`config.mk`:
```
export PLATFORM = asap7
export DESIGN_NAME = rtlola_event_scheduler
export DESIGN_NICKNAME = d
export VERILOG_FILES = /design/src/rtl/rtlola_event_scheduler.sv
export SDC_FILE = /design/constraint.sdc
export NUM_CORES = 1
export LEC_CHECK = 0
export ABC_AREA = 1
export BUFFER_PORTS_ARGS = -buffer_cell BUFx2_ASAP7_75t_R
export CAP_MARGIN = 40
export CORE_UTILIZATION = 30
export CORNER = WC
export DETAILED_ROUTE_END_ITERATION = 10
export PLACE_DENSITY = 0.5
export SLEW_MARGIN = 20
export SYNTH_ARGS = -nofsm -noshare
export SYNTH_HDL_FRONTEND = slang
export SYNTH_SLANG_ARGS = --single-unit
```
`constraint.sdc`:
```
# times in ps, capacitances in fF
create_clock -name clk -period 1060 [get_ports clk]
set_input_delay 53 -clock clk [delete_from_list [all_inputs] [get_ports clk]]
set_output_delay 53 -clock clk [all_outputs]
set_load 2 [all_outputs]
```
`src/rtl/rtlola_event_scheduler.sv`:
```
// rtlola_event_scheduler
// Low-level controller for the RTLola monitor. Stamps input events and
// periodic deadlines with a cycle tag and queues them in a small FIFO. It then
// pops one event at a time and strobes the evaluation layers in order, one
// layer per cycle. When en is low, all state is frozen.
module rtlola_event_scheduler #(
    parameter int DATA_W        = 64,
    parameter int TAG_W         = 64,
    parameter int QDEPTH        = 4,
    parameter int PERIOD_CYCLES = 1000,
    parameter int NUM_LAYERS    = 3
) (
    input  logic                  clk,
    input  logic                  rst,
    input  logic                  en,
    input  logic [DATA_W-1:0]     input_0,
    input  logic                  new_input_0,
    input  logic [DATA_W-1:0]     input_1,
    input  logic                  new_input_1,
    output logic [DATA_W-1:0]     ev_input_0,
    output logic [DATA_W-1:0]     ev_input_1,
    output logic [1:0]            ev_mask,
    output logic                  ev_periodic,
    output logic [TAG_W-1:0]      llc_tag,
    output logic [NUM_LAYERS-1:0] layer_en,
    output logic                  llc_to_pop,
    output logic                  llc_is_valid_event,
    output logic                  q_push_valid,
    output logic                  q_pop_valid,
    output logic                  q_overflow
);

    localparam int PTR_W = (QDEPTH > 1) ? $clog2(QDEPTH) : 1;
    localparam int CNT_W = $clog2(QDEPTH + 1);
    localparam int PER_W = (PERIOD_CYCLES > 1) ? $clog2(PERIOD_CYCLES) : 1;
    localparam int K_W   = (NUM_LAYERS > 1) ? $clog2(NUM_LAYERS) : 1;

    localparam logic [1:0] ST_IDLE = 2'd0;
    localparam logic [1:0] ST_POP  = 2'd1;
    localparam logic [1:0] ST_EVAL = 2'd2;

    typedef struct packed {
        logic [TAG_W-1:0]  tag;
        logic [DATA_W-1:0] v0;
        logic [DATA_W-1:0] v1;
        logic [1:0]        mask;
        logic              periodic;
    } entry_t;

    // Timebase
    logic [TAG_W-1:0] tag_cnt;
    logic [PER_W-1:0] period_cnt;
    logic             period_last;
    logic             deadline;

    // Queue
    entry_t           mem [QDEPTH];
    entry_t           new_entry;
    entry_t           head;
    logic [PTR_W-1:0] wr_ptr;
    logic [PTR_W-1:0] rd_ptr;
    logic [CNT_W-1:0] count;
    logic             capture;
    logic             pop_now;
    logic             push_ok;
    logic             not_full;

    // Sequencer
    logic [1:0]       state;
    logic [K_W-1:0]   layer_idx;
    logic             last_layer;

    assign period_last = (period_cnt == PER_W'(PERIOD_CYCLES - 1));
    assign deadline    = en && period_last;
    assign capture     = en && (new_input_0 || new_input_1 || deadline);
    assign pop_now     = en && (state == ST_POP);
    assign not_full    = (count < CNT_W'(QDEPTH));
    // A pop at the same edge frees the head slot, so a full queue can still
    // take the new entry.
    assign push_ok     = capture && (not_full || pop_now);
    assign head        = mem[rd_ptr];
    assign last_layer  = (layer_idx == K_W'(NUM_LAYERS - 1));

    // Tag counter and period counter advance on every enabled cycle.
    // NOTE: sequential state uses non-blocking (<=) so every register samples
    // pre-edge values regardless of statement order.
    always_ff @(posedge clk or negedge rst) begin
        if (!rst) begin
            tag_cnt    <= '0;
            period_cnt <= '0;
        end else if (en) begin
            tag_cnt    <= tag_cnt + TAG_W'(1);
            period_cnt <= period_last ? '0 : period_cnt + PER_W'(1);
        end
    end

    // Build the candidate queue entry from this cycle's inputs and deadline.
    // NOTE: every field gets a value on every path so no latch is inferred.
    always_comb begin
        new_entry.tag      = tag_cnt;
        new_entry.v0       = new_input_0 ? input_0 : '0;
        new_entry.v1       = new_input_1 ? input_1 : '0;
        new_entry.mask     = {new_input_1, new_input_0};
        new_entry.periodic = deadline;
    end

    // Queue storage: written at the tail on an accepted push.
    // NOTE: the storage array is not reset; pointers and count define which
    // slots are valid, so stale contents are never observed.
    always_ff @(posedge clk) begin
        if (push_ok) begin
            mem[wr_ptr] <= new_entry;
        end
    end

    // Queue pointers, occupancy, push pulse and sticky overflow flag.
    always_ff @(posedge clk or negedge rst) begin
        if (!rst) begin
            wr_ptr       <= '0;
            rd_ptr       <= '0;
            count        <= '0;
            q_push_valid <= 1'b0;
            q_overflow   <= 1'b0;
        end else if (en) begin
            q_push_valid <= push_ok;
            if (capture && !push_ok) begin
                q_overflow <= 1'b1;
            end
            if (push_ok) begin
                wr_ptr <= wr_ptr + PTR_W'(1);
            end
            if (pop_now) begin
                rd_ptr <= rd_ptr + PTR_W'(1);
            end
            case ({push_ok, pop_now})
                2'b10:   count <= count + CNT_W'(1);
                2'b01:   count <= count - CNT_W'(1);
                default: count <= count;
            endcase
        end
    end

    // Sequencer: IDLE -> POP (one cycle) -> EVAL (one cycle per layer) -> IDLE.
    always_ff @(posedge clk or negedge rst) begin
        if (!rst) begin
            state     <= ST_IDLE;
            layer_idx <= '0;
        end else if (en) begin
            case (state)
                ST_IDLE: begin
                    if (count != '0) begin
                        state <= ST_POP;
                    end
                end
                ST_POP: begin
                    state     <= ST_EVAL;
                    layer_idx <= '0;
                end
                ST_EVAL: begin
                    if (last_layer) begin
                        state <= ST_IDLE;
                    end else begin
                        layer_idx <= layer_idx + K_W'(1);
                    end
                end
                default: state <= ST_IDLE;
            endcase
        end
    end

    // Event register: captures the queue head when leaving POP and holds it
    // until the next pop; the valid flag spans the EVAL cycles.
    always_ff @(posedge clk or negedge rst) begin
        if (!rst) begin
            ev_input_0         <= '0;
            ev_input_1         <= '0;
            ev_mask            <= '0;
            ev_periodic        <= 1'b0;
            llc_tag            <= '0;
            llc_is_valid_event <= 1'b0;
        end else if (pop_now) begin
            ev_input_0         <= head.v0;
            ev_input_1         <= head.v1;
            ev_mask            <= head.mask;
            ev_periodic        <= head.periodic;
            llc_tag            <= head.tag;
            llc_is_valid_event <= 1'b1;
        end else if (en && (state == ST_EVAL) && last_layer) begin
            llc_is_valid_event <= 1'b0;
        end
    end

    // Status strobes decoded from the registered sequencer state.
    always_comb begin
        llc_to_pop  = (state == ST_POP);
        q_pop_valid = (state == ST_POP) && (count != '0);
        layer_en    = '0;
        if (state == ST_EVAL) begin
            layer_en = NUM_LAYERS'(1) << layer_idx;
        end
    end

endmodule

```
==> impl_results.html, run 1 <==
<table>
<tr><th>Metric</th><th>Value</th></tr>
<tr><th colspan="2">Outcome</th></tr>
<tr><td>Run status</td><td>finished, final reports clean</td></tr>
<tr><th colspan="2">Finish</th></tr>
<tr><td>Layout net count</td><td>roughly 5900</td></tr>
<tr><td>Number of antenna cells inserted</td><td>0</td></tr>
<tr><td>Area growth syn-to-layout</td><td>12.8%</td></tr>
<tr><td>Share of final-layout standard cells stronger than drive strength 1</td><td>0.252</td></tr>
<tr><td>Non-Filler Instances</td><td>6253</td></tr>
<tr><th colspan="2">Worst hold path</th></tr>
<tr><td>Worst min-delay path category</td><td>in -&gt; reg</td></tr>
<tr><th colspan="2">Floorplan</th></tr>
<tr><td>Row count</td><td>178</td></tr>
<tr><td>Die width</td><td>50.2 um</td></tr>
<tr><td>I/O pin count</td><td>336</td></tr>
<tr><td>Area of the core region</td><td>0.00231 mm2</td></tr>
<tr><td>Initial Util</td><td>0.301</td></tr>
<tr><td>Full die area</td><td>between 0.002 and 0.003 mm2</td></tr>
<tr><td>Die outline height</td><td>50.2 um</td></tr>
<tr><th colspan="2">Yosys</th></tr>
<tr><td>Number of warnings printed during yosys synthesis</td><td>1</td></tr>
<tr><td>Number of distinct standard cells referenced by the synthesized netlist</td><td>35</td></tr>
<tr><td>Total standard cell area after synthesis</td><td>697 um2</td></tr>
<tr><td>Mean instance size in the synthesized netlist</td><td>0.137 um2</td></tr>
<tr><td>Synthesis-stage register bit count</td><td>1063</td></tr>
<tr><td>Portion of the post-synthesis area used by sequential elements</td><td>0.480</td></tr>
<tr><td>Post-synth top area cell</td><td>DFFHQNx1_ASAP7_75t_R</td></tr>
<tr><td>Dominant synthesized flop cell</td><td>DFFHQNx1_ASAP7_75t_R</td></tr>
<tr><td>Area share of the largest cell type after synthesis</td><td>0.326</td></tr>
<tr><td>Most used standard cells in the synthesized netlist</td><td>AO21x1_ASAP7_75t_R (1084), NOR2x1_ASAP7_75t_R (984), DFFHQNx1_ASAP7_75t_R (780)</td></tr>
<tr><td>Most frequent cell after synthesis</td><td>AO21x1_ASAP7_75t_R</td></tr>
<tr><td>Async S/R FF share, synth</td><td>0.266</td></tr>
<tr><td>Cell types occupying the most area after synthesis</td><td>DFFHQNx1_ASAP7_75t_R (33%), DFFASRHQNx1_ASAP7_75t_R (15%), AO21x1_ASAP7_75t_R (14%)</td></tr>
<tr><td>Synthesized netlist cell count</td><td>5072</td></tr>
<tr><th colspan="2">Power</th></tr>
<tr><td>Max IR drop VDD</td><td>2.20 mV</td></tr>
<tr><td>Fraction of power spent switching nets</td><td>0.319</td></tr>
<tr><td>Power share of the clock group</td><td>0.200</td></tr>
<tr><td>Gate power share</td><td>0.385</td></tr>
<tr><td>Leak pwr</td><td>8710 nW</td></tr>
<tr><td>NetSw</td><td>1.55 mW</td></tr>
<tr><td>Power, Total</td><td>4.86 mW</td></tr>
<tr><td>Cell area power density</td><td>6180 mW/mm2</td></tr>
<tr><td>Cell internal power dissipation</td><td>3.30 mW</td></tr>
<tr><td>Seq pwr share</td><td>0.415</td></tr>
<tr><th colspan="2">Global route</th></tr>
<tr><td>Global-route wire length before repair</td><td>24800 um</td></tr>
<tr><td>Vias in the first global route</td><td>41400</td></tr>
<tr><td>Maximum number of pins on one net before global-route repair</td><td>81</td></tr>
<tr><td>Overall Global Routing Usage</td><td>0.0776</td></tr>
<tr><td>Total overflow reported by the global router</td><td>0</td></tr>
<tr><th colspan="2">Route</th></tr>
<tr><td>Violation count after the first detailed-routing iteration</td><td>905</td></tr>
<tr><td>Detailed-route wire length per cell</td><td>2.69 um</td></tr>
<tr><td>Initial DRT Pass Iterations</td><td>4</td></tr>
<tr><td>Drt drc</td><td>0</td></tr>
<tr><td>Number of routed nets with antenna violations</td><td>0</td></tr>
<tr><td>Via density per instance</td><td>7.27</td></tr>
<tr><td>Total length of routed wires</td><td>approximately 17000 um</td></tr>
<tr><td>Via Count</td><td>around 45000</td></tr>
<tr><th colspan="2">Timing</th></tr>
<tr><td>Peak clock frequency supported by timing</td><td>1.28 GHz</td></tr>
<tr><td>Max Slew Vio Count</td><td>0</td></tr>
<tr><td>Final count of hold timing violations</td><td>0</td></tr>
<tr><td>Final clock period utilization by the worst path</td><td>0.735</td></tr>
<tr><td>Worst slew margin relative to its limit</td><td>0.228</td></tr>
<tr><td>Tightest Pin Transition</td><td>roughly 250 ps</td></tr>
<tr><td>Final setup viols</td><td>0</td></tr>
<tr><td>Worst setup skew after layout</td><td>about 14 ps</td></tr>
<tr><td>Final TNS setup</td><td>0 ps</td></tr>
<tr><td>Unrepaired setup endpoints after global routing</td><td>false</td></tr>
<tr><td>Worst Hold Slack</td><td>~21 ps</td></tr>
<tr><td>Setup WS post-layout</td><td>281 ps</td></tr>
<tr><td>Final critical path time including I/O delays and setup</td><td>779 ps</td></tr>
<tr><th colspan="2">Place</th></tr>
<tr><td>Number of cells in the design after placement</td><td>5862</td></tr>
<tr><td>Number of input and output port buffers inserted</td><td>335</td></tr>
<tr><td>Worst-case setup slack after placement</td><td>about 280 ps</td></tr>
<tr><td>Gpl congestion</td><td>approximately 0.54</td></tr>
<tr><td>Dpl hpwl</td><td>10500 um</td></tr>
<tr><th colspan="2">Clock network</th></tr>
<tr><td>Max clock buf depth</td><td>3</td></tr>
<tr><td>CTS H-Tree Depth</td><td>3</td></tr>
<tr><td>CTS root buf</td><td>BUFx16f_ASAP7_75t_R</td></tr>
<tr><td>Clock tree from TritonCTS</td><td>built</td></tr>
<tr><td>Clock slew at reported path FFs</td><td>about 20 ps</td></tr>
<tr><td>Number of clock sinks</td><td>about 1100</td></tr>
<tr><td>Clock latency at the later pin of the worst-skew pair</td><td>134 ps</td></tr>
<tr><td>Inserted Clock Buffers</td><td>67</td></tr>
<tr><th colspan="2">Worst setup path</th></tr>
<tr><td>Critical Setup Path Class</td><td>reg -&gt; reg</td></tr>
<tr><td>Required arrival time at the worst endpoint</td><td>about 1200 ps</td></tr>
<tr><td>Maximum fanout encountered on the critical timing path</td><td>34</td></tr>
<tr><td>Kind of end point of the critical path</td><td>flop</td></tr>
<tr><td>Startpoint type of the worst setup path</td><td>flop</td></tr>
<tr><td>WP data arrival</td><td>886 ps</td></tr>
<tr><th colspan="2">Job</th></tr>
<tr><td>Reported max-cap violation count</td><td>0</td></tr>
</table>
-- final timing paths --
check	start	to	slack, ps	depth (start not counted)
max in group asynchronous	rst	ev_input_1[10]	787	6
worst min-delay path	input_1[15]	mem[0][18]	21	4
worst min register to register	ev_input_1[46]	ev_input_1[46]	82	1
min in group asynchronous	rst	ev_input_0[9]	33	5
worst max register to register	state[1]	mem[1][105]	281	11
worst max-delay path	state[1]	mem[1][105]	281	11
-- sequential cells by signal, summed over array words and instances, names as in the netlist --
register,flops
q_overflow,1
period_cnt,10
wr_ptr,2
state,2
count,3
tag_cnt,64
llc_is_valid_event,1
mem,780
ev_input_1,64
rd_ptr,2
layer_idx,2
ev_periodic,1
q_push_valid,1
ev_input_0,64
llc_tag,64
ev_mask,2
-- worst max-delay path, stage by stage, from the launching register on --
cell	delay, ps
DFFASRHQNx1_ASAP7_75t_R	110
INVx2_ASAP7_75t_R	39
NOR2x2_ASAP7_75t_R	29
NAND2x2_ASAP7_75t_R	89
NAND2x2_ASAP7_75t_R	42
NAND3x2_ASAP7_75t_R	77
NOR2x2_ASAP7_75t_R	106
BUFx5_ASAP7_75t_R	92
BUFx16f_ASAP7_75t_R	50
BUFx16f_ASAP7_75t_R	41
NOR2x1_ASAP7_75t_R	22
AO21x1_ASAP7_75t_R	27
-- layout by cell type (no fill, tap or decap), types with 85 or more instances in the layout --
cell type,Yosys,final
NAND2x1_ASAP7_75t_R,112,112
AO221x1_ASAP7_75t_R,124,124
AND2x2_ASAP7_75t_R,352,352
DFFASRHQNx1_ASAP7_75t_R,283,283
OAI21x1_ASAP7_75t_R,85,85
AOI21x1_ASAP7_75t_R,195,195
NOR2x1_ASAP7_75t_R,984,984
TIEHIx1_ASAP7_75t_R,1,283
BUFx2_ASAP7_75t_R,273,614
AO21x2_ASAP7_75t_R,200,200
DFFHQNx1_ASAP7_75t_R,780,780
INVx1_ASAP7_75t_R,350,346
AO21x1_ASAP7_75t_R,1084,1084
-- power by group through the flow --
stage | combinational, mW | sequential (mW) | clock, mW
floorplan | 1.60 | 2.02 | 0
global placement | 1.85 | 2.05 | 0
detailed placement | 1.86 | 2.05 | 0
CTS | 1.88 | 2.02 | 0.983
global route | 1.99 | 2.05 | 1.01
finish | 1.87 | 2.02 | 0.970
-- repair_timing --
| item | 4_1_cts | 5_1_grt |
|---|---|---|
| endpoints found under the hold margin | 565 | 0 |
| hold buffers | 252 | 0 |
| endpoints found under the setup margin | 0 | 0 |
| setup buffers | 0 | 0 |
-- logic make-up after synthesis --
family,after synthesis,share of synthesized area
other,1,0.0000627
buffers and inverters,711,0.0689
XOR/XNOR,65,0.0149
AO/OA/AOI/OAI,1711,0.242
AND/OR/NAND/NOR,1521,0.194
flip-flops,1063,0.480
-- routing by layer --
metal	track usage	share of wire	routed length [um]	up-vias
M1	-	-	-	17700
M2	0.186	0.43	7200	25800
M3	0.161	0.49	8210	1636
M4	0.0165	0.057	960	333
M5	0.0141	0.025	416	0
M6	0	0	0	0
M7	0	0	0	-
-- cell type report --
cell class | instances | area (um2)
clock buffers | 102 | 36.1
inverters | 351 | 15.5
clock inverters | 22 | 3.30
repair buffers | 689 | 57.1
tie cells | 283 | 12.4
multi-input cells | 3297 | 314
flip-flops and latches | 1063 | 335
fillers | 10500 | 1530
well taps | 446 | 13.0
-- stage by stage --
stage	area (um2)	util
after floorplan	710	-
after global placement	723	0.312
after detailed placement	724	0.313
after CTS	782	0.338
after global routing	787	0.340
final	787	0.340
Power figures use the tool's default switching activity.
==> run 2, diff against run 1 <==
==> constraint.sdc (replaced) <==
# times in ps, capacitances in fF
create_clock -name clk -period 745 [get_ports clk]
set_input_delay 37.25 -clock clk [delete_from_list [all_inputs] [get_ports clk]]
set_output_delay 37.25 -clock clk [all_outputs]
set_load 2 [all_outputs]
==> run 2 against run 1 <==
Flip-flop and latch count did not move. Non-clock buffer count grew 56. Maximum frequency rose by 23%. Critical path depth did not move. Clock power is 38% higher. Setup slack got worse by 170 ps. First-iteration DRC count is 5.5% higher. Largest power group unchanged.
==> impl_results.html, run 2 (synthesis gave the netlist of run 1 again) <==
<table>
<tr><th>Metric</th><th>Value</th></tr>
<tr><th colspan="2">Route</th></tr>
<tr><td>Number of routed nets with antenna violations</td><td>0</td></tr>
<tr><td>Detailed-route wire length per cell</td><td>2.72 um</td></tr>
<tr><td>Drt drc</td><td>0</td></tr>
<tr><td>Top sig layer</td><td>M5</td></tr>
<tr><td>Via density per instance</td><td>about 7.3</td></tr>
<tr><td>Initial DRT Pass Iterations</td><td>4</td></tr>
<tr><td>Total length of routed wires</td><td>17200 um</td></tr>
<tr><td>Violation count after the first detailed-routing iteration</td><td>approximately 960</td></tr>
<tr><td>Via Count</td><td>45900</td></tr>
<tr><td>Length of routed M3 wiring</td><td>8340 um</td></tr>
<tr><td>M4 WL</td><td>between 900 and 1000 um</td></tr>
<tr><td>Wire length on M2</td><td>7420 um</td></tr>
<tr><th colspan="2">Timing</th></tr>
<tr><td>Final clock period utilization by the worst path</td><td>0.847</td></tr>
<tr><td>Unrepaired setup endpoints after global routing</td><td>false</td></tr>
<tr><td>Max Slew Vio Count</td><td>0</td></tr>
<tr><td>Final critical path time including I/O delays and setup</td><td>631 ps</td></tr>
<tr><td>Tightest Pin Transition</td><td>285 ps</td></tr>
<tr><td>Final count of hold timing violations</td><td>0</td></tr>
<tr><td>Worst slew margin relative to its limit</td><td>0.109</td></tr>
<tr><td>Peak clock frequency supported by timing</td><td>1.58 GHz</td></tr>
<tr><td>Final TNS setup</td><td>0 ps</td></tr>
<tr><td>Setup WS post-layout</td><td>114 ps</td></tr>
<tr><td>Worst setup skew after layout</td><td>13.6 ps</td></tr>
<tr><td>Final setup viols</td><td>0</td></tr>
<tr><th colspan="2">Clock network</th></tr>
<tr><td>CTS H-Tree Depth</td><td>3</td></tr>
<tr><td>Number of buffers inserted to repair setup after CTS</td><td>0</td></tr>
<tr><td>Clock tree from TritonCTS</td><td>built</td></tr>
<tr><td>Inserted Clock Buffers</td><td>67</td></tr>
<tr><td>Hold bufs inserted after CTS</td><td>between 200 and 300</td></tr>
<tr><td>Clock slew at reported path FFs</td><td>roughly 21 ps</td></tr>
<tr><td>CTS root buf</td><td>BUFx16f_ASAP7_75t_R</td></tr>
<tr><td>Max clock buf depth</td><td>3</td></tr>
<tr><td>Clock latency at the later pin of the worst-skew pair</td><td>about 130 ps</td></tr>
<tr><td>Number of clock sinks</td><td>1063</td></tr>
<tr><th colspan="2">Power</th></tr>
<tr><td>Leak pwr</td><td>8680 nW</td></tr>
<tr><td>Max IR drop VDD</td><td>3.45 mV</td></tr>
<tr><td>Fraction of power spent switching nets</td><td>0.321</td></tr>
<tr><td>Power, Total</td><td>6.88 mW</td></tr>
<tr><td>Cell area power density</td><td>8740 mW/mm2</td></tr>
<tr><td>Gate power share</td><td>0.387</td></tr>
<tr><td>NetSw</td><td>2.21 mW</td></tr>
<tr><td>Cell internal power dissipation</td><td>4.66 mW</td></tr>
<tr><td>Power share of the clock group</td><td>0.195</td></tr>
<tr><td>Seq pwr share</td><td>0.417</td></tr>
<tr><th colspan="2">Floorplan</th></tr>
<tr><td>I/O pin count</td><td>336</td></tr>
<tr><td>Die outline height</td><td>approximately 50 um</td></tr>
<tr><td>Full die area</td><td>around 0.0025 mm2</td></tr>
<tr><td>Die width</td><td>50.2 um</td></tr>
<tr><td>Initial Util</td><td>0.301</td></tr>
<tr><td>Row count</td><td>178</td></tr>
<tr><td>Area of the core region</td><td>0.00231 mm2</td></tr>
<tr><th colspan="2">Global route</th></tr>
<tr><td>Maximum number of pins on one net before global-route repair</td><td>between 80 and 90</td></tr>
<tr><td>Total overflow reported by the global router</td><td>0</td></tr>
<tr><td>Vias in the first global route</td><td>42200</td></tr>
<tr><td>Global-route wire length before repair</td><td>25400 um</td></tr>
<tr><td>Overall Global Routing Usage</td><td>0.0797</td></tr>
<tr><th colspan="2">Worst setup path</th></tr>
<tr><td>Slowest library cell on the worst path</td><td>DFFASRHQNx1_ASAP7_75t_R</td></tr>
<tr><td>Required arrival time at the worst endpoint</td><td>approximately 850 ps</td></tr>
<tr><td>Critical Setup Path Class</td><td>reg -&gt; reg</td></tr>
<tr><td>Maximum fanout encountered on the critical timing path</td><td>41</td></tr>
<tr><td>Worst path cell trace</td><td>INVx2, NOR2x2, NAND2x2, NAND2x2, NAND3x2, NOR2x2, BUFx6f, BUFx24, BUFx24, NOR2x1, AO21x2</td></tr>
<tr><td>WP data arrival</td><td>737 ps</td></tr>
<tr><td>Kind of end point of the critical path</td><td>flop</td></tr>
<tr><td>Startpoint type of the worst setup path</td><td>flop</td></tr>
<tr><td>Critical Path Max Stage Delay</td><td>109 ps</td></tr>
<tr><th colspan="2">Finish</th></tr>
<tr><td>Most common cell after layout, fill and taps aside</td><td>AO21x1_ASAP7_75t_R</td></tr>
<tr><td>Number of flip-flops in the largest register</td><td>slightly below 800</td></tr>
<tr><td>Area growth syn-to-layout</td><td>12.9%</td></tr>
<tr><td>Biggest register</td><td>mem</td></tr>
<tr><td>Final Instance Area</td><td>788 um2</td></tr>
<tr><td>Number of antenna cells inserted</td><td>0</td></tr>
<tr><td>Share of final-layout standard cells stronger than drive strength 1</td><td>0.260</td></tr>
<tr><td>Commonest non-fill, non-tap cells in the layout</td><td>AO21x1_ASAP7_75t_R (1084), NOR2x1_ASAP7_75t_R (984), DFFHQNx1_ASAP7_75t_R (780)</td></tr>
<tr><td>Fillcell total</td><td>10600</td></tr>
<tr><td>Layout net count</td><td>5941</td></tr>
<tr><th colspan="2">Place</th></tr>
<tr><td>Placed standard-cell area</td><td>728 um2</td></tr>
<tr><td>Number of input and output port buffers inserted</td><td>between 300 and 400</td></tr>
<tr><td>Dpl hpwl</td><td>10800 um</td></tr>
<tr><td>Worst-case setup slack after placement</td><td>140 ps</td></tr>
<tr><td>Gpl congestion</td><td>about 0.54</td></tr>
<tr><th colspan="2">Job</th></tr>
<tr><td>Reported max-cap violation count</td><td>0</td></tr>
<tr><th colspan="2">Outcome</th></tr>
<tr><td>Run status</td><td>finished, final reports clean</td></tr>
<tr><th colspan="2">Worst hold path</th></tr>
<tr><td>Worst min-delay path category</td><td>in -&gt; reg</td></tr>
</table>
## run 2: final cells by class
class	count	area, um2	area share
timing repair buffer	745	59.2	0.0752
inverter	351	15.5	0.0197
tie	283	12.4	0.0157
clock inverter	23	3.37	0.00428
sequential	1063	335	0.425
tap	446	13.0	0.0165
multi-input combinational	3297	314	0.399
clock buffer	101	34.8	0.0442
## run 2: power groups by stage
stage	sequential [mW]	clock [mW]	combinational (mW)
3_3_place_gp	2.91	0	2.65
6_report	2.87	1.34	2.67
3_5_place_dp	2.91	0	2.67
4_1_cts	2.87	1.36	2.70
5_1_grt	2.91	1.40	2.84
2_1_floorplan	2.87	0	2.27
## run 2: per-layer routing
| metal | vias up | track usage |
|---|---|---|
| M3 | 1612 | 0.164 |
| M7 | - | 0 |
| M2 | 26200 | 0.194 |
| M6 | 0 | 0 |
| M5 | 0 | 0.0161 |
| M4 | 314 | 0.0144 |
| M1 | 17800 | - |
## run 2: final timing paths
check	end	slack, ps	start	cells after the start
worst min register to register	ev_input_1[50]	82	ev_input_1[50]	1
worst min-delay path	mem[2][129]	14	input_0[62]	4
min in group asynchronous	ev_input_0[27]	30	rst	5
worst max register to register	mem[3][137]	114	state[1]	11
worst max-delay path	mem[3][137]	114	state[1]	11
max in group asynchronous	llc_tag[37]	612	rst	5
## run 2: through the flow
| step | instances | hold slack [ps] | util |
|---|---|---|---|
| finish | 6309 | 13.8 | 0.340 |
| global route | 6309 | 7.13 | 0.340 |
| CTS | 6309 | 0.144 | 0.340 |
| detailed placement | 5894 | 61.0 | 0.315 |
| global placement | 5890 | 61.1 | 0.314 |
| floorplan | 5354 | 9.00 | - |
## run 2: critical path: cells and delay by family (launching register included)
kind | cells | cell delay (ps)
DFF | 1 | 109
and+or+nand+nor | 6 | 223
AOI/OAI and AO/OA | 1 | 28
buffers and inverters | 4 | 189
==> run 3, diff against run 2 <==
--- a/config.mk
+++ b/config.mk
@@ -5,7 +5,7 @@
 export SDC_FILE = /design/constraint.sdc
 export NUM_CORES = 1
 export LEC_CHECK = 0
-export ABC_AREA = 1
+export ABC_AREA = 0
 export BUFFER_PORTS_ARGS = -buffer_cell BUFx2_ASAP7_75t_R
 export CAP_MARGIN = 40
 export CORE_UTILIZATION = 30
==> constraint.sdc (replaced) <==
# times in ps, capacitances in fF
create_clock -name clk -period 584 [get_ports clk]
set_input_delay 29.2 -clock clk [delete_from_list [all_inputs] [get_ports clk]]
set_output_delay 29.2 -clock clk [all_outputs]
set_load 2 [all_outputs]
==> run 3 against run 2 <==
Flip-flop and latch count did not move. Hold slack improved by 4.6 ps. Combinational power rose by 12%. Register-to-register slack got worse by 99 ps. Via count rose by 11%. Synthesized area rose by 2.9%. Die area rose by 2.8%. Wire length rose by 13%. Critical path type unchanged. Largest cell class unchanged.
==> impl_results.html, run 3 <==
<table>
<tr><th>Metric</th><th>Value</th></tr>
<tr><th colspan="2">Worst hold path</th></tr>
<tr><td>Hold path startpoint</td><td>input_0[29]</td></tr>
<tr><td>Worst Hold Path EP</td><td>mem[3][96]</td></tr>
<tr><td>Worst min-delay path category</td><td>in -&gt; reg</td></tr>
<tr><td>Hold depth</td><td>6</td></tr>
<tr><th colspan="2">Timing</th></tr>
<tr><td>Peak clock frequency supported by timing</td><td>1.76 GHz</td></tr>
<tr><td>Max Slew Vio Count</td><td>0</td></tr>
<tr><td>Final critical path time including I/O delays and setup</td><td>between 500 and 600 ps</td></tr>
<tr><td>Setup WS post-layout</td><td>between 15 and 20 ps</td></tr>
<tr><td>Unrepaired setup endpoints after global routing</td><td>false</td></tr>
<tr><td>Final clock period utilization by the worst path</td><td>0.974</td></tr>
<tr><td>Final TNS setup</td><td>0 ps</td></tr>
<tr><td>Worst setup skew after layout</td><td>13.8 ps</td></tr>
<tr><td>Final count of hold timing violations</td><td>0</td></tr>
<tr><td>Worst slew margin relative to its limit</td><td>0.257</td></tr>
<tr><td>Final setup viols</td><td>0</td></tr>
<tr><td>Tightest Pin Transition</td><td>roughly 240 ps</td></tr>
<tr><th colspan="2">Finish</th></tr>
<tr><td>Biggest register</td><td>mem</td></tr>
<tr><td>Most common cell after layout, fill and taps aside</td><td>DFFHQNx1_ASAP7_75t_R</td></tr>
<tr><td>Share of final-layout standard cells stronger than drive strength 1</td><td>0.310</td></tr>
<tr><td>Number of flip-flops in the largest register</td><td>780</td></tr>
<tr><td>Final Instance Area</td><td>814 um2</td></tr>
<tr><td>Non-Filler Instances</td><td>6436</td></tr>
<tr><td>Layout net count</td><td>6065</td></tr>
<tr><td>Fillcell total</td><td>10900</td></tr>
<tr><td>Area growth syn-to-layout</td><td>13.5%</td></tr>
<tr><td>Commonest non-fill, non-tap cells in the layout</td><td>DFFHQNx1_ASAP7_75t_R (780), BUFx2_ASAP7_75t_R (769), OR3x1_ASAP7_75t_R (632)</td></tr>
<tr><td>Number of antenna cells inserted</td><td>0</td></tr>
<tr><th colspan="2">Worst setup path</th></tr>
<tr><td>WP data arrival</td><td>between 600 and 700 ps</td></tr>
<tr><td>Startpoint type of the worst setup path</td><td>flop</td></tr>
<tr><td>Maximum fanout encountered on the critical timing path</td><td>26</td></tr>
<tr><td>R2R setup slack</td><td>15 ps</td></tr>
<tr><td>Reg-to-reg critical path startpoint</td><td>period_cnt[8]</td></tr>
<tr><td>Kind of end point of the critical path</td><td>flop</td></tr>
<tr><td>Capturing point of the worst reg2reg path</td><td>mem[0][66]</td></tr>
<tr><td>Critical Setup Path Class</td><td>reg -&gt; reg</td></tr>
<tr><td>Required arrival time at the worst endpoint</td><td>687 ps</td></tr>
<tr><td>Worst Reg-to-Reg Cells</td><td>8</td></tr>
<tr><th colspan="2">Power</th></tr>
<tr><td>Leak pwr</td><td>between 8000 and 9000 nW</td></tr>
<tr><td>Gate power share</td><td>0.358</td></tr>
<tr><td>NetSw</td><td>2.79 mW</td></tr>
<tr><td>Fraction of power spent switching nets</td><td>0.334</td></tr>
<tr><td>Cell internal power dissipation</td><td>approximately 5.6 mW</td></tr>
<tr><td>Max IR drop VDD</td><td>4.88 mV</td></tr>
<tr><td>Seq pwr share</td><td>0.435</td></tr>
<tr><td>Power share of the clock group</td><td>0.206</td></tr>
<tr><td>Cell area power density</td><td>10300 mW/mm2</td></tr>
<tr><th colspan="2">Place</th></tr>
<tr><td>Dpl hpwl</td><td>about 12000 um</td></tr>
<tr><td>Gpl congestion</td><td>0.546</td></tr>
<tr><td>Placed standard-cell area</td><td>755 um2</td></tr>
<tr><td>Number of cells in the design after placement</td><td>6025</td></tr>
<tr><td>Number of input and output port buffers inserted</td><td>335</td></tr>
<tr><td>Worst-case setup slack after placement</td><td>26.3 ps</td></tr>
<tr><th colspan="2">Yosys</th></tr>
<tr><td>Mean instance size in the synthesized netlist</td><td>0.138 um2</td></tr>
<tr><td>Number of distinct standard cells referenced by the synthesized netlist</td><td>31</td></tr>
<tr><td>Most frequent cell after synthesis</td><td>DFFHQNx1_ASAP7_75t_R</td></tr>
<tr><td>Number of warnings printed during yosys synthesis</td><td>1</td></tr>
<tr><td>Dominant synthesized flop cell</td><td>DFFHQNx1_ASAP7_75t_R</td></tr>
<tr><td>Total standard cell area after synthesis</td><td>roughly 720 um2</td></tr>
<tr><td>Synthesized netlist cell count</td><td>5203</td></tr>
<tr><td>Area share of the largest cell type after synthesis</td><td>0.317</td></tr>
<tr><td>Synthesis-stage register bit count</td><td>around 1100</td></tr>
<tr><td>Most used standard cells in the synthesized netlist</td><td>DFFHQNx1_ASAP7_75t_R (780), OR3x1_ASAP7_75t_R (632), INVx1_ASAP7_75t_R (612)</td></tr>
<tr><td>Portion of the post-synthesis area used by sequential elements</td><td>0.467</td></tr>
<tr><td>Cell types occupying the most area after synthesis</td><td>DFFHQNx1_ASAP7_75t_R (32%), DFFASRHQNx1_ASAP7_75t_R (15%), OAI21x1_ASAP7_75t_R (8.5%)</td></tr>
<tr><td>Async S/R FF share, synth</td><td>0.266</td></tr>
<tr><td>Post-synth top area cell</td><td>DFFHQNx1_ASAP7_75t_R</td></tr>
<tr><th colspan="2">Floorplan</th></tr>
<tr><td>I/O pin count</td><td>336</td></tr>
<tr><td>Die width</td><td>50.9 um</td></tr>
<tr><td>Row count</td><td>180</td></tr>
<tr><td>Die outline height</td><td>50.9 um</td></tr>
<tr><td>Area of the core region</td><td>~0.0024 mm2</td></tr>
<tr><td>Initial Util</td><td>0.302</td></tr>
<tr><td>Full die area</td><td>0.00259 mm2</td></tr>
<tr><th colspan="2">Clock network</th></tr>
<tr><td>Clock slew at reported path FFs</td><td>22 ps</td></tr>
<tr><td>Number of clock sinks</td><td>1063</td></tr>
<tr><td>Max clock buf depth</td><td>3</td></tr>
<tr><td>CTS root buf</td><td>BUFx16f_ASAP7_75t_R</td></tr>
<tr><td>Clock tree from TritonCTS</td><td>built</td></tr>
<tr><td>Clock latency at the later pin of the worst-skew pair</td><td>133 ps</td></tr>
<tr><td>CTS H-Tree Depth</td><td>3</td></tr>
<tr><td>Inserted Clock Buffers</td><td>68</td></tr>
<tr><th colspan="2">Route</th></tr>
<tr><td>Via Count</td><td>51200</td></tr>
<tr><td>Total length of routed wires</td><td>around 19000 um</td></tr>
<tr><td>Detailed-route wire length per cell</td><td>3.01 um</td></tr>
<tr><td>Drt drc</td><td>0</td></tr>
<tr><td>Initial DRT Pass Iterations</td><td>4</td></tr>
<tr><td>Violation count after the first detailed-routing iteration</td><td>953</td></tr>
<tr><td>Via density per instance</td><td>7.95</td></tr>
<tr><td>Number of routed nets with antenna violations</td><td>0</td></tr>
<tr><th colspan="2">Global route</th></tr>
<tr><td>Vias in the first global route</td><td>45200</td></tr>
<tr><td>Global-route wire length before repair</td><td>roughly 28000 um</td></tr>
<tr><td>Total overflow reported by the global router</td><td>0</td></tr>
<tr><td>Overall Global Routing Usage</td><td>0.0871</td></tr>
<tr><td>Maximum number of pins on one net before global-route repair</td><td>83</td></tr>
<tr><th colspan="2">Job</th></tr>
<tr><td>Reported max-cap violation count</td><td>0</td></tr>
<tr><th colspan="2">Outcome</th></tr>
<tr><td>Run status</td><td>finished, final reports clean</td></tr>
</table>
-- run 3: critical path, cell delays in order, from the launching register on --
cell and delay [ps]:
DFFASRHQNx1_ASAP7_75t_R 101, OR4x1_ASAP7_75t_R 73, OA31x2_ASAP7_75t_R 43, OR5x1_ASAP7_75t_R 90, BUFx6f_ASAP7_75t_R 43, BUFx6f_ASAP7_75t_R 36
BUFx3_ASAP7_75t_R 64, OR3x1_ASAP7_75t_R 62, OAI21x1_ASAP7_75t_R 15
-- run 3: through the flow --
| stage | hold slack, ps | power, mW | util |
|---|---|---|---|
| 2_1_floorplan | 0.952 | 6.08 | - |
| 3_3_place_gp | 65.6 | 6.66 | 0.318 |
| 3_5_place_dp | 65.8 | 6.69 | 0.318 |
| 4_1_cts | 0.107 | 8.40 | 0.343 |
| 5_1_grt | 7.96 | 8.66 | 0.343 |
| 6_report | 18.4 | 8.35 | 0.343 |
-- run 3: cells by family after synthesis --
family,synth area share
AOI/OAI and AO/OA,0.266
xor gates and xnor gates,0.0161
and+or+nand+nor,0.160
buffers and inverters,0.0916
other,0.0000610
DFF,0.467
-- run 3: area by class of cell --
class | count | area (um2) | area share
Clock buffer | 103 | 35.3 | 0.0434
Clock inverter | 20 | 2.71 | 0.00333
Inverter | 612 | 26.9 | 0.0330
Multi-Input combinational cell | 3009 | 317 | 0.389
Sequential cell | 1063 | 335 | 0.411
Tap cell | 451 | 13.2 | 0.0162
Tie cell | 283 | 12.4 | 0.0152
Timing Repair Buffer | 895 | 72.2 | 0.0886
-- run 3: power by group through the flow --
stage               logic (mW)  clock network, mW  registers [mW]
finish                    2.99               1.72            3.63
global route              3.18               1.80            3.69
CTS                       3.02               1.74            3.64
detailed placement        2.99                  0            3.69
global placement          2.97                  0            3.69
floorplan                 2.44                  0            3.63
-- run 3: worst max path at each step --
stage | cells past startpoint | slack, ps | endpoint | start
final | 8 | 15 | mem[0][66] | period_cnt[8]
after global routing | 8 | 0.05 | mem[0][162] | period_cnt[8]
after CTS | 8 | 19 | mem[0][66] | period_cnt[8]
after detailed placement | 8 | 26 | mem[0][66] | period_cnt[8]
after global placement | 8 | 30 | mem[0][66] | period_cnt[8]
after floorplan | 7 | 46 | tag_cnt[49] | tag_cnt[22]
-- run 3: repair_timing --
item,4_1_cts,5_1_grt
hold buffers,288,0
setup buffers,0,0
endpoints found under the hold margin,588,0
-- run 3: routing by layer --
metal	GRT usage	up-vias	wire length (um)
M7	0	-	2
M4	0.0159	360	1190
M5	0.0142	4	433
M2	0.214	29800	8240
M3	0.179	2196	9530
M6	0	2	0
M1	-	18800	-
